[config.mk]
export PLATFORM = asap7
export DESIGN_NAME = pipe_ctrl
export DESIGN_NICKNAME = d
export VERILOG_FILES = /design/src/rtl/pipe_ctrl.sv
export SDC_FILE = /design/constraint.sdc
export NUM_CORES = 1
export LEC_CHECK = 0
export BUFFER_PORTS_ARGS = -buffer_cell BUFx2_ASAP7_75t_R
export CORE_MARGIN = 1.5
export CORE_UTILIZATION = 54
export CORNER = BC
export CTS_CLUSTER_SIZE = 16
export DETAILED_ROUTE_END_ITERATION = 7
export GPL_TIMING_DRIVEN = 0
export PLACE_DENSITY = 0.84
export SLEW_MARGIN = 10
export SYNTH_ARGS = -nofsm -noshare
export SYNTH_HDL_FRONTEND = slang
export SYNTH_SLANG_ARGS = --single-unit
[constraint.sdc]
# times in ps, capacitances in fF
create_clock -name clk -period 280 [get_ports clk]
set_input_delay 0 -clock clk [delete_from_list [all_inputs] [get_ports clk]]
set_output_delay 0 -clock clk [all_outputs]
set_load 5 [all_outputs]
[src/rtl/pipe_ctrl.sv]
// ---------------------------------------------------------------------------
// PipeCtrl (module pipe_ctrl) - pipeline hazard / hold / flush controller
//
// Watches the decode and execute stages and produces the per-stage hold
// vector, the pipeline flush strobe and the multi-cycle completion pulse.
// It also counts the load-use stall cycles it has inserted.
//
// Ports
//   clk             pipeline clock, all state updates on the rising edge
//   rst             synchronous active-high reset
//   id_reg1_read    decode stage reads register port 1
//   id_reg1_addr    decode stage register port 1 address (5 bits)
//   id_reg2_read    decode stage reads register port 2
//   id_reg2_addr    decode stage register port 2 address (5 bits)
//   ex_is_load      execute-stage instruction is a load
//   ex_wreg         execute-stage instruction writes a register
//   ex_wd           execute-stage destination register (5 bits)
//   mc_start        execute stage begins a multi-cycle operation
//   mc_cycles       total hold cycles N of that operation (6 bits)
//   flush_req       request to flush the pipeline
//   stall           hold vector {WB,MEM,EX,ID,IF,PC}, 1 = hold stage
//   flush           clear all pipeline registers this cycle
//   mc_done         pulse in the last hold cycle of a multi-cycle operation
//   load_stall_cnt  saturating count of load-use stall cycles (16 bits)
// ---------------------------------------------------------------------------
module pipe_ctrl (
  input  logic        clk,
  input  logic        rst,
  input  logic        id_reg1_read,
  input  logic        id_reg2_read,
  input  logic [4:0]  id_reg1_addr,
  input  logic [4:0]  id_reg2_addr,
  input  logic        ex_is_load,
  input  logic        ex_wreg,
  input  logic [4:0]  ex_wd,
  input  logic        mc_start,
  input  logic [5:0]  mc_cycles,
  input  logic        flush_req,
  output logic [5:0]  stall,
  output logic        flush,
  output logic        mc_done,
  output logic [15:0] load_stall_cnt
);

  typedef enum logic [1:0] {
    S_IDLE  = 2'd0,
    S_MC    = 2'd1,
    S_FLUSH = 2'd2
  } stateT;

  // Hold patterns: a held stage always holds every earlier stage too.
  localparam logic [5:0] STALL_LOAD_USE = 6'b000111;
  localparam logic [5:0] STALL_MC       = 6'b001111;

  stateT       r_state;
  logic [5:0]  r_cnt;
  logic [15:0] r_loadStallCnt;
  logic        w_hazard;

  // A load in EX whose result is needed by the instruction in ID.
  // Register 0 is never a real dependency.
  assign w_hazard = ex_is_load && ex_wreg && (ex_wd != 5'd0) &&
                    ((id_reg1_read && (id_reg1_addr == ex_wd)) ||
                     (id_reg2_read && (id_reg2_addr == ex_wd)));

  assign load_stall_cnt = r_loadStallCnt;

  // State, hold counter and stall statistics. r_cnt holds the number of
  // remaining hold cycles in S_MC, including the current one.
  always_ff @(posedge clk) begin
    if (rst) begin
      r_state        <= S_IDLE;
      r_cnt          <= 6'd0;
      r_loadStallCnt <= 16'd0;
    end else begin
      case (r_state)
        S_IDLE: begin
          if (flush_req) begin
            r_state <= S_FLUSH;
            r_cnt   <= 6'd0;
          end else if (mc_start) begin
            // N of 0 or 1 completes without leaving S_IDLE.
            if (mc_cycles >= 6'd2) begin
              r_state <= S_MC;
              r_cnt   <= mc_cycles - 6'd1;
            end
          end else if (w_hazard) begin
            if (r_loadStallCnt != 16'hFFFF)
              r_loadStallCnt <= r_loadStallCnt + 16'd1;
          end
        end
        S_MC: begin
          if (flush_req) begin
            r_state <= S_FLUSH;
            r_cnt   <= 6'd0;
          end else if (r_cnt == 6'd1) begin
            r_state <= S_IDLE;
            r_cnt   <= 6'd0;
          end else begin
            r_cnt <= r_cnt - 6'd1;
          end
        end
        S_FLUSH: begin
          r_cnt <= 6'd0;
          if (flush_req)
            r_state <= S_FLUSH;
          else
            r_state <= S_IDLE;
        end
        default: begin
          r_state <= S_IDLE;
          r_cnt   <= 6'd0;
        end
      endcase
    end
  end

  // Outputs must react in the same cycle as the hazard or mc_start, so they
  // are decoded from the current state and inputs rather than registered.
  always_comb begin
    stall   = 6'b000000;
    flush   = 1'b0;
    mc_done = 1'b0;
    if (!rst) begin
      case (r_state)
        S_IDLE: begin
          if (flush_req) begin
            stall = 6'b000000;
          end else if (mc_start) begin
            if (mc_cycles != 6'd0)
              stall = STALL_MC;
            if (mc_cycles == 6'd1)
              mc_done = 1'b1;
          end else if (w_hazard) begin
            stall = STALL_LOAD_USE;
          end
        end
        S_MC: begin
          stall = STALL_MC;
          // A flush arriving in the last hold cycle aborts the operation.
          if (!flush_req && (r_cnt == 6'd1))
            mc_done = 1'b1;
        end
        S_FLUSH: begin
          flush = 1'b1;
        end
        default: begin
          stall = 6'b000000;
        end
      endcase
    end
  end

endmodule

==> results of run 1 <==
[placed cells by master (no fill, tap or decap), types with 2 or more instances in the layout]
cell / instances
BUFx2: 67
INVx1: 29
DFFHQNx1: 24
AO21x1: 18
AND3x1: 16
XNOR2x2: 12
NAND2x1: 12
OA21x2: 12
NOR2x1: 9
AND3x2: 9
AND2x2: 7
AND4x1: 7
AOI21x1: 7
OA211x2: 6
OR5x1: 5
OR2x2: 5
AO32x1: 5
OR3x1: 4
AND4x2: 3
BUFx12f: 2
OAI21x1: 2
TIELOx1: 2
[worst max-delay path: cells and delay by family (launching register included)]
| family | cells | cell delay (ps) |
|---|---|---|
| and+or+nand+nor | 4 | 116 |
| DFF | 1 | 53 |
| AOI/OAI and AO/OA | 2 | 26 |
| buffers and inverters | 1 | 18 |
[per-stage QoR]
step | hold slack, ps | total power [mW]
2_1_floorplan | 12.3 | 0.186
3_3_place_gp | 17.6 | 0.203
3_5_place_dp | 18.0 | 0.204
4_1_cts | 0.321 | 0.260
5_1_grt | 1.10 | 0.266
6_report | 0.875 | 0.259
[registers in the layout, indices dropped and copies added (netlist names)]
signal          flops
r_state             2
r_cnt               6
load_stall_cnt     16
[power by group through the flow]
stage	logic, mW	registers, mW	clock network, mW
finish	0.0650	0.136	0.0589
global route	0.0676	0.136	0.0625
CTS	0.0650	0.136	0.0591
detailed placement	0.0631	0.141	0
global placement	0.0627	0.141	0
floorplan	0.0463	0.140	0
[cell families (layout without fill, tap and decap cells)]
kind of cell    Yosys count  in the layout  share of synthesized area, %
xor+xnor                 13             13                          8.31
flops                    24             24                          27.9
compound gates           52             52                          22.0
buf+inv                  42            101                          10.8
simple gates             81             81                          30.9
other cells               1              2                         0.174
[metal layers]
metal	part of all wire (%)	global-route usage, %	vias to the layer above
M7	0	0	-
M6	0	0	0
M5	7.0	3.42	0
M4	8.7	1.86	30
M3	46	12.2	117
M2	38	13.6	1033
M1	-	-	854
[worst max path at each step]
stage | slack (ps) | start | endpoint
global placement | 55 | load_stall_cnt[1] | load_stall_cnt[4]
floorplan | 67 | load_stall_cnt[1] | load_stall_cnt[4]
CTS | 56 | load_stall_cnt[1] | load_stall_cnt[7]
finish | 57 | load_stall_cnt[1] | load_stall_cnt[7]
global route | 50 | load_stall_cnt[1] | load_stall_cnt[7]
detailed placement | 56 | load_stall_cnt[1] | load_stall_cnt[4]
[synth_stat cells]
library cell,count
NOR2x1,9
AND2x4,1
NAND3x1,1
OA211x2,6
AO32x1,5
AO221x1,1
NAND2x1,12
AND3x1,16
BUFx6f,1
AND2x2,7
TIELOx1,1
OA21x2,12
OR3x1,4
AOI21x1,7
AO21x1,18
AND4x2,3
XNOR2x2,12
BUFx2,9
OAI21x1,2
XOR2x2,1
OR5x1,5
AO31x2,1
AND5x1,1
AND3x2,9
BUFx12f,2
AND4x1,7
OR4x2,1
DFFHQNx1,24
OR2x2,5
INVx1,29
BUFx4f,1
[cell type report]
| class | count | share of cell area (%) |
|---|---|---|
| Multi-Input combinational cell | 146 | 49.7 |
| Sequential cell | 24 | 22.7 |
| Timing Repair Buffer | 55 | 13.0 |
| Buffer | 13 | 4.68 |
| Tap cell | 48 | 4.54 |
| Inverter | 29 | 4.11 |
| Clock buffer | 3 | 0.709 |
| Tie cell | 2 | 0.284 |
| Clock inverter | 1 | 0.236 |
[what timing repair did]
item / CTS / global route
hold endpoints to repair: 9 / 0
resized for setup: 0 / 0
hold buffers: 6 / 0
==> summary.txt, run 1 <==
Detailed routing
  – DR WL/cell: 1.57 um
  – Residual DRC: 0
  – M2 wire length: 191 um
  – Detailed Route WL: 503 um
  – M3 Wirelength: 231 um
  – DR WL M4: 44 um
  – Antenna viol nets, final: 0
  – Via density: 6.34
  – Via count: 2,034
  – DR iter-0 viols: 24
  – First drt pass iteration count: 2

Critical path
  – Critical path cell sequence: OR5x1 -> OR5x1 -> OR2x2 -> BUFx6f -> AND3x1 -> AO21x1 -> AOI21x1
  – Worst r2r src: load_stall_cnt[1]
  – CP most frequent cell: OR5x1
  – Max FO, Critical Path: 10
  – Slowest CP cell: DFFHQNx1
  – Kind of critical path: reg2reg
  – Crit path required time: 308 ps
  – CP arrival: 252 ps
  – CP endpoint kind: register
  – Setup slack, reg-to-reg: 57 ps
  – Worst reg-to-reg path cell count: 7
  – FF-to-FF End: load_stall_cnt[7]
  – CP Launch Type: register
  – Worst path max stage delay: 53 ps

STA
  – Pins Over Slew Limit: 0
  – Tmin final: 223 ps
  – Final Hold Viols: 0
  – Max-slew headroom: 87.6%
  – Tcrit/Tclk final: 79.8%
  – Worst-Margin Slew: 39.6 ps
  – Worst Skew: 4.48 ps
  – TNS Setup: 0 ps
  – F_max: 4480 MHz
  – Post-route worst setup slack: 56.5 ps
  – RSZ-0062 raised after global routing: false
  – Setup-failing EPs final: 0

Power
  – PD cells: 8410 mW/mm2
  – Clock power share: 22.7%
  – Switching Power: 0.0747 mW
  – Int Pwr: 0.185 mW
  – Share of power burned in registers: 52.3%
  – Comb power frac: 25.0%
  – Sw Share: 28.8%
  – Max IR drop VDD: 2270 uV
  – Leakage: 20.9 nW

Yosys
  – Flops & latches, synth: 24
  – Synth top area share: 27.9%
  – Area contributors post-synth: DFFHQNx1, XNOR2x2, AO21x1
  – Synthesized area: 25.1 um2
  – Syn Area/Cell: 0.118 um2
  – Post-synthesis sequential area ratio: 27.9%
  – Dominant cell type by area after synthesis: DFFHQNx1
  – Syn. warnings: 1
  – Distinct cells, synth: 31
  – Cells after Synth: 213

Clock tree
  – Clock Latency Late Sink: 38 ps
  – CTS clk-pin slew, worst paths: 30 ps
  – CTS tree: done
  – CTS Buf Count: 3
  – Htree depth: 1
  – Clock sinks: 24
  – Clock Path Buffers: 2
  – Setup bufs post-CTS: 0
  – Clk root buf: BUFx2

Die
  – Num rows: 24
  – Initial Util: 56.9%
  – Number of top-level pins: 53
  – Die width: 9.82 um
  – Die area: 96.4 um2
  – Core area: 44.1 um2
  – Die Span Y: 9.82 um

Placement
  – Post-detail-place hpwl: 420 um
  – Final RePlAce weighted congestion: 0.543
  – DP Cell Count: 311
  – Instance area at placement: 30.1 um2
  – Port buffer count: 49
  – Pre-CTS setup slack: 55.7 ps

Final layout
  – Area delta synth->final: 22.9%
  – Share of cells above drive strength 1: 47.6%
  – Register Area: 7.00 um2
  – Fill cells: 279
  – Final core occ: 69.9%
  – Diodes inserted: 0
  – Multi-input logic area: 15.3 um2
  – Finished Cell Area: 30.8 um2
  – Nets: 303
  – Post-route insts no fill: 321

Status
  – Status: complete, no violations

Min path
  – Hold depth: 3
  – Hold path endpoint: r_state[1]
  – Hold Crit Class: in2reg
  – HP Start: flush_req

Global routing
  – Total GRT Usage: 6.39%
  – Largest net degree at the start of global routing: 15
  – GRT overflow: 0
  – Global-route wire length before repair: 837 um
  – Vias in the first global route: 2,003

Run
  – Max Cap Viol: 0
Power figures use the tool's default switching activity.
==> inputs of run 2 (changes only) <==
clock period = 220 ps   (was 280 ps; I/O delays follow)
==> summary.txt, run 2 (same netlist as run 1, synthesis figures left out) <==
Status
  – Status: complete, no violations

Power
  – Share of power burned in registers: 52.2%
  – Sw Share: 28.9%
  – Switching Power: 0.0954 mW
  – Leakage: 21.6 nW
  – Max IR drop VDD: 2850 uV
  – Int Pwr: 0.235 mW
  – Clock power share: 22.7%
  – PD cells: 10,600 mW/mm2
  – Tot Pwr: 0.330 mW
  – Comb power frac: 25.1%

Final layout
  – Fill cells: 277
  – Area delta synth->final: 24.4%
  – Most frequent cells in the layout: BUFx2, INVx1, DFFHQNx1
  – Commonest non-fill, non-tap cell in the layout: BUFx2
  – Share of cells above drive strength 1: 49.1%
  – Max FFs per register: 16
  – Nets: 307
  – Diodes inserted: 0

Detailed routing
  – Antenna viol nets, final: 0
  – Detailed Route WL: 514 um
  – Via count: 2,070
  – Via density: 6.37
  – First drt pass iteration count: 2
  – DR WL/cell: 1.58 um
  – Residual DRC: 0
  – DR iter-0 viols: 20

Die
  – Die area: 96.4 um2
  – Die Span Y: 9.82 um
  – Initial Util: 56.9%
  – Core area: 44.1 um2
  – Die width: 9.82 um
  – Num rows: 24
  – Number of top-level pins: 53

STA
  – Worst-Margin Slew: 39.5 ps
  – Final Hold Viols: 0
  – Max-slew headroom: 87.7%
  – Post-route worst setup slack: 4.64 ps
  – Tcrit/Tclk final: 97.9%
  – Final Hold Slack: 1.03 ps
  – Setup-failing EPs final: 0
  – RSZ-0062 raised after global routing: false
  – Pins Over Slew Limit: 0
  – Worst Skew: 4.96 ps
  – Tmin final: 215 ps
  – F_max: 4640 MHz

Global routing
  – M2 Track Usage GR: 13.8%
  – Global-route wire length before repair: 851 um
  – M4 Track Usage GR: 1.90%
  – GRT overflow: 0
  – Top Usage Layer GRT: M2
  – GR Util M3: 12.5%
  – Vias in the first global route: 2,019
  – Largest net degree at the start of global routing: 15
  – Total GRT Usage: 6.51%

Clock tree
  – CTS tree: done
  – Clock sinks: 24
  – CTS Buf Count: 3
  – Clock Latency Late Sink: 38 ps
  – Htree depth: 1
  – Clk root buf: BUFx2
  – Clock Path Buffers: 2
  – CTS clk-pin slew, worst paths: 34 ps

Placement
  – Pre-CTS setup slack: -4.31 ps
  – Post-detail-place hpwl: 420 um
  – Port buffer count: 49
  – Final RePlAce weighted congestion: 0.543

Critical path
  – Crit path required time: 248 ps
  – CP endpoint kind: register
  – Kind of critical path: reg2reg
  – Max FO, Critical Path: 10
  – CP Launch Type: register
  – CP arrival: 244 ps

Run
  – Max Cap Viol: 0

Min path
  – Hold Crit Class: in2reg
-- run 2: changes by cell type in the layout (fill, tap and decap cells not counted) --
cell | before | now
DFFHQNx2 | 0 | 2
DFFHQNx1 | 24 | 22
BUFx3 | 0 | 4
-- run 2: path summary, 6_finish.rpt --
check	start	slack, ps	to	depth (start not counted)
min	flush_req	1	r_state[1]	3
min reg2reg	load_stall_cnt[15]	53	load_stall_cnt[15]	2
max reg2reg	load_stall_cnt[7]	5	load_stall_cnt[2]	7
max	load_stall_cnt[7]	5	load_stall_cnt[2]	7
-- run 2: through the flow --
stage	cell area (um2)	TNS, ps	std cells	utilization, %
3_5_place_dp	30.1	-18.8	311	68.3
6_report	31.2	0	325	70.8
2_1_floorplan	25.1	0	214	-
3_3_place_gp	30.1	-17.0	311	68.3
4_1_cts	31.1	0	324	70.6
5_1_grt	31.2	0	325	70.8
-- run 2: power groups by stage --
stage                     clock (mW)  sequential [mW]  combinational, mW
after global placement             0            0.179             0.0797
after CTS                     0.0752            0.173             0.0828
after detailed placement           0            0.179             0.0803
after floorplan                    0            0.178             0.0589
after global routing          0.0798            0.173             0.0861
final                         0.0752            0.173             0.0828
-- run 2: layer usage --
layer,wire (um),vias up
M1,-,862
M2,196,1055
M3,238,123
M4,44,30
M5,35,0
M6,0,0
M7,0,-
-- run 2: worst max-delay path, cell delays in order (launching register included) --
cell	delay, ps
DFFHQNx1	49
OR5x1	30
OR5x1	39
OR2x2	24
BUFx6f	18
AND3x2	16
NAND2x1	7
AND3x2	20
-- run 2: repair_timing --
action	4_1_cts	5_1_grt
gates resized for setup	2	0
setup buffers	3	1
setup endpoints to repair	6	3
endpoints found under the hold margin	9	0
cloned	0	0
hold buffers	6	0
-- run 2: cell type report --
type                    count  area, um2  share of cell area (%)
multi-input cells         146       15.3                    49.1
clock inverters             1     0.0729                   0.234
repair buffers             59       4.36                    14.0
inverters                  29       1.27                    4.06
tie cells                   2     0.0875                   0.280
flip-flops and latches     24       7.03                    22.5
plain buffers              13       1.44                    4.62
clock buffers               3      0.219                   0.701
well taps                  48       1.40                    4.48
==> inputs of run 3 (changes only) <==
CORE_ASPECT_RATIO = 0.75   (was not set)
==> summary.txt, run 3 (same netlist as run 1, synthesis figures left out) <==
STA
  – Tmin final: 215 ps
  – Worst Skew: 2.88 ps
  – Tcrit/Tclk final: 97.6%
  – Final Hold Slack: 1.56 ps
  – F_max: 4660 MHz
  – RSZ-0062 raised after global routing: true
  – Final Hold Viols: 0
  – Worst-Margin Slew: 40.6 ps
  – Pins Over Slew Limit: 0
  – Max-slew headroom: 87.3%
  – Setup-failing EPs final: 0

Placement
  – Port buffer count: 49
  – Final RePlAce weighted congestion: 0.539
  – Instance area at placement: 29.9 um2
  – Post-detail-place hpwl: 431 um

Power
  – Share of power burned in registers: 51.3%
  – Switching Power: 0.0935 mW
  – Max IR drop VDD: 4660 uV
  – Int Pwr: 0.243 mW
  – PD cells: 10,900 mW/mm2
  – Clock power share: 24.1%
  – Sw Share: 27.8%
  – Leakage: 21.6 nW
  – Comb power frac: 24.6%

Status
  – Status: complete, no violations

Global routing
  – Largest net degree at the start of global routing: 14
  – Global-route wire length before repair: 864 um
  – GRT overflow: 0
  – Vias in the first global route: 1,936
  – Total GRT Usage: 6.65%

Critical path
  – Slowest CP cell: DFFHQNx1
  – Crit path required time: 249 ps
  – CP arrival: 243 ps
  – Worst path max stage delay: 43 ps
  – Crit path buf inv count: 1
  – Critical path cell sequence: OR5x1 -> OR5x1 -> OR2x2 -> BUFx6f -> NAND3x1 -> OA211x2
  – CP Launch Type: register
  – CP endpoint kind: register
  – Crit path max-delay family: simple AND/OR/NAND/NOR gates
  – CP most frequent cell: OR5x1
  – Setup slack, reg-to-reg: 5 ps
  – Max FO, Critical Path: 10
  – Kind of critical path: reg2reg

Die
  – Die Span Y: 8.90 um
  – Num rows: 21
  – Die width: 10.9 um
  – Die area: 96.8 um2
  – Initial Util: 56.5%
  – Core area: 44.4 um2
  – Number of top-level pins: 53

Detailed routing
  – Via density: 6.78
  – Detailed Route WL: 540 um
  – Residual DRC: 0
  – DR WL/cell: 1.70 um
  – Via count: 2,155
  – DR iter-0 viols: 42
  – First drt pass iteration count: 4
  – Antenna viol nets, final: 0

Final layout
  – Diodes inserted: 0
  – Fill cells: 243
  – Share of cells above drive strength 1: 48.9%
  – Max FFs per register: 16
  – Most frequent cells in the layout: BUFx2, INVx1, DFFHQNx1
  – Finished Cell Area: 31.0 um2
  – Commonest non-fill, non-tap cell in the layout: BUFx2
  – Nets: 306
  – Area delta synth->final: 23.6%
  – Final core occ: 69.9%

Run
  – Max Cap Viol: 0

Clock tree
  – CTS tree: done
  – Clock Latency Late Sink: 36 ps
  – Clock sinks: 24
  – Htree depth: 1
  – CTS clk-pin slew, worst paths: 31 ps
  – CTS Buf Count: 3
  – Clock Path Buffers: 2
  – Clk root buf: BUFx2

Min path
  – Hold Crit Class: in2reg
[run 3: stage by stage]
step	worst slack (ps)	cells	setup TNS (ps)	power, mW
after floorplan	6.61	214	0	0.237
after global routing	-0.421	318	-0.421	0.344
after global placement	-5.40	305	-20.0	0.259
final	5.39	318	0	0.337
after detailed placement	-4.44	305	-17.4	0.260
after CTS	0.422	316	0	0.336
[run 3: cell type report]
type / instances / area [um2] / area share [%]
inverter: 29 / 1.27 / 4.09
tap: 42 / 1.22 / 3.95
tie: 2 / 0.0875 / 0.282
sequential: 24 / 7.03 / 22.7
buffer: 13 / 1.44 / 4.65
timing repair buffer: 58 / 4.29 / 13.8
multi-input combinational: 146 / 15.3 / 49.5
clock buffer: 4 / 0.335 / 1.08
[run 3: timing repair]
item,CTS,global route
setup buffers,2,2
gates resized for setup,2,0
hold buffers,5,0
pin swaps,0,1
setup endpoints to repair,6,6
hold endpoints to repair,9,0
[run 3: final timing paths]
| check | end | startpoint | cells after the start |
|---|---|---|---|
| max | load_stall_cnt[9] | load_stall_cnt[4] | 6 |
| min | r_state[1] | flush_req | 3 |
| min reg2reg | r_cnt[2] | r_cnt[2] | 2 |
| max reg2reg | load_stall_cnt[9] | load_stall_cnt[4] | 6 |
[run 3: power by group through the flow]
stage | logic, mW | registers, mW | clock network, mW
floorplan | 0.0589 | 0.178 | 0
global placement | 0.0801 | 0.179 | 0
finish | 0.0828 | 0.173 | 0.0812
global route | 0.0862 | 0.173 | 0.0852
CTS | 0.0827 | 0.172 | 0.0808
detailed placement | 0.0806 | 0.179 | 0
[run 3: tightest hold or removal path, stage by stage]
cell and delay, ps:
BUFx2 10, BUFx2 16, OA211x2 25
[run 3: layer usage]
metal	wire length (um)	global-route usage, %	share of wire [%]	vias to the layer above
M7	0	0	0	-
M6	0	0	0	0
M5	15	1.67	2.8	0
M4	90	3.91	17	16
M3	218	11.7	40	166
M2	215	15.2	40	1113
M1	-	-	-	860
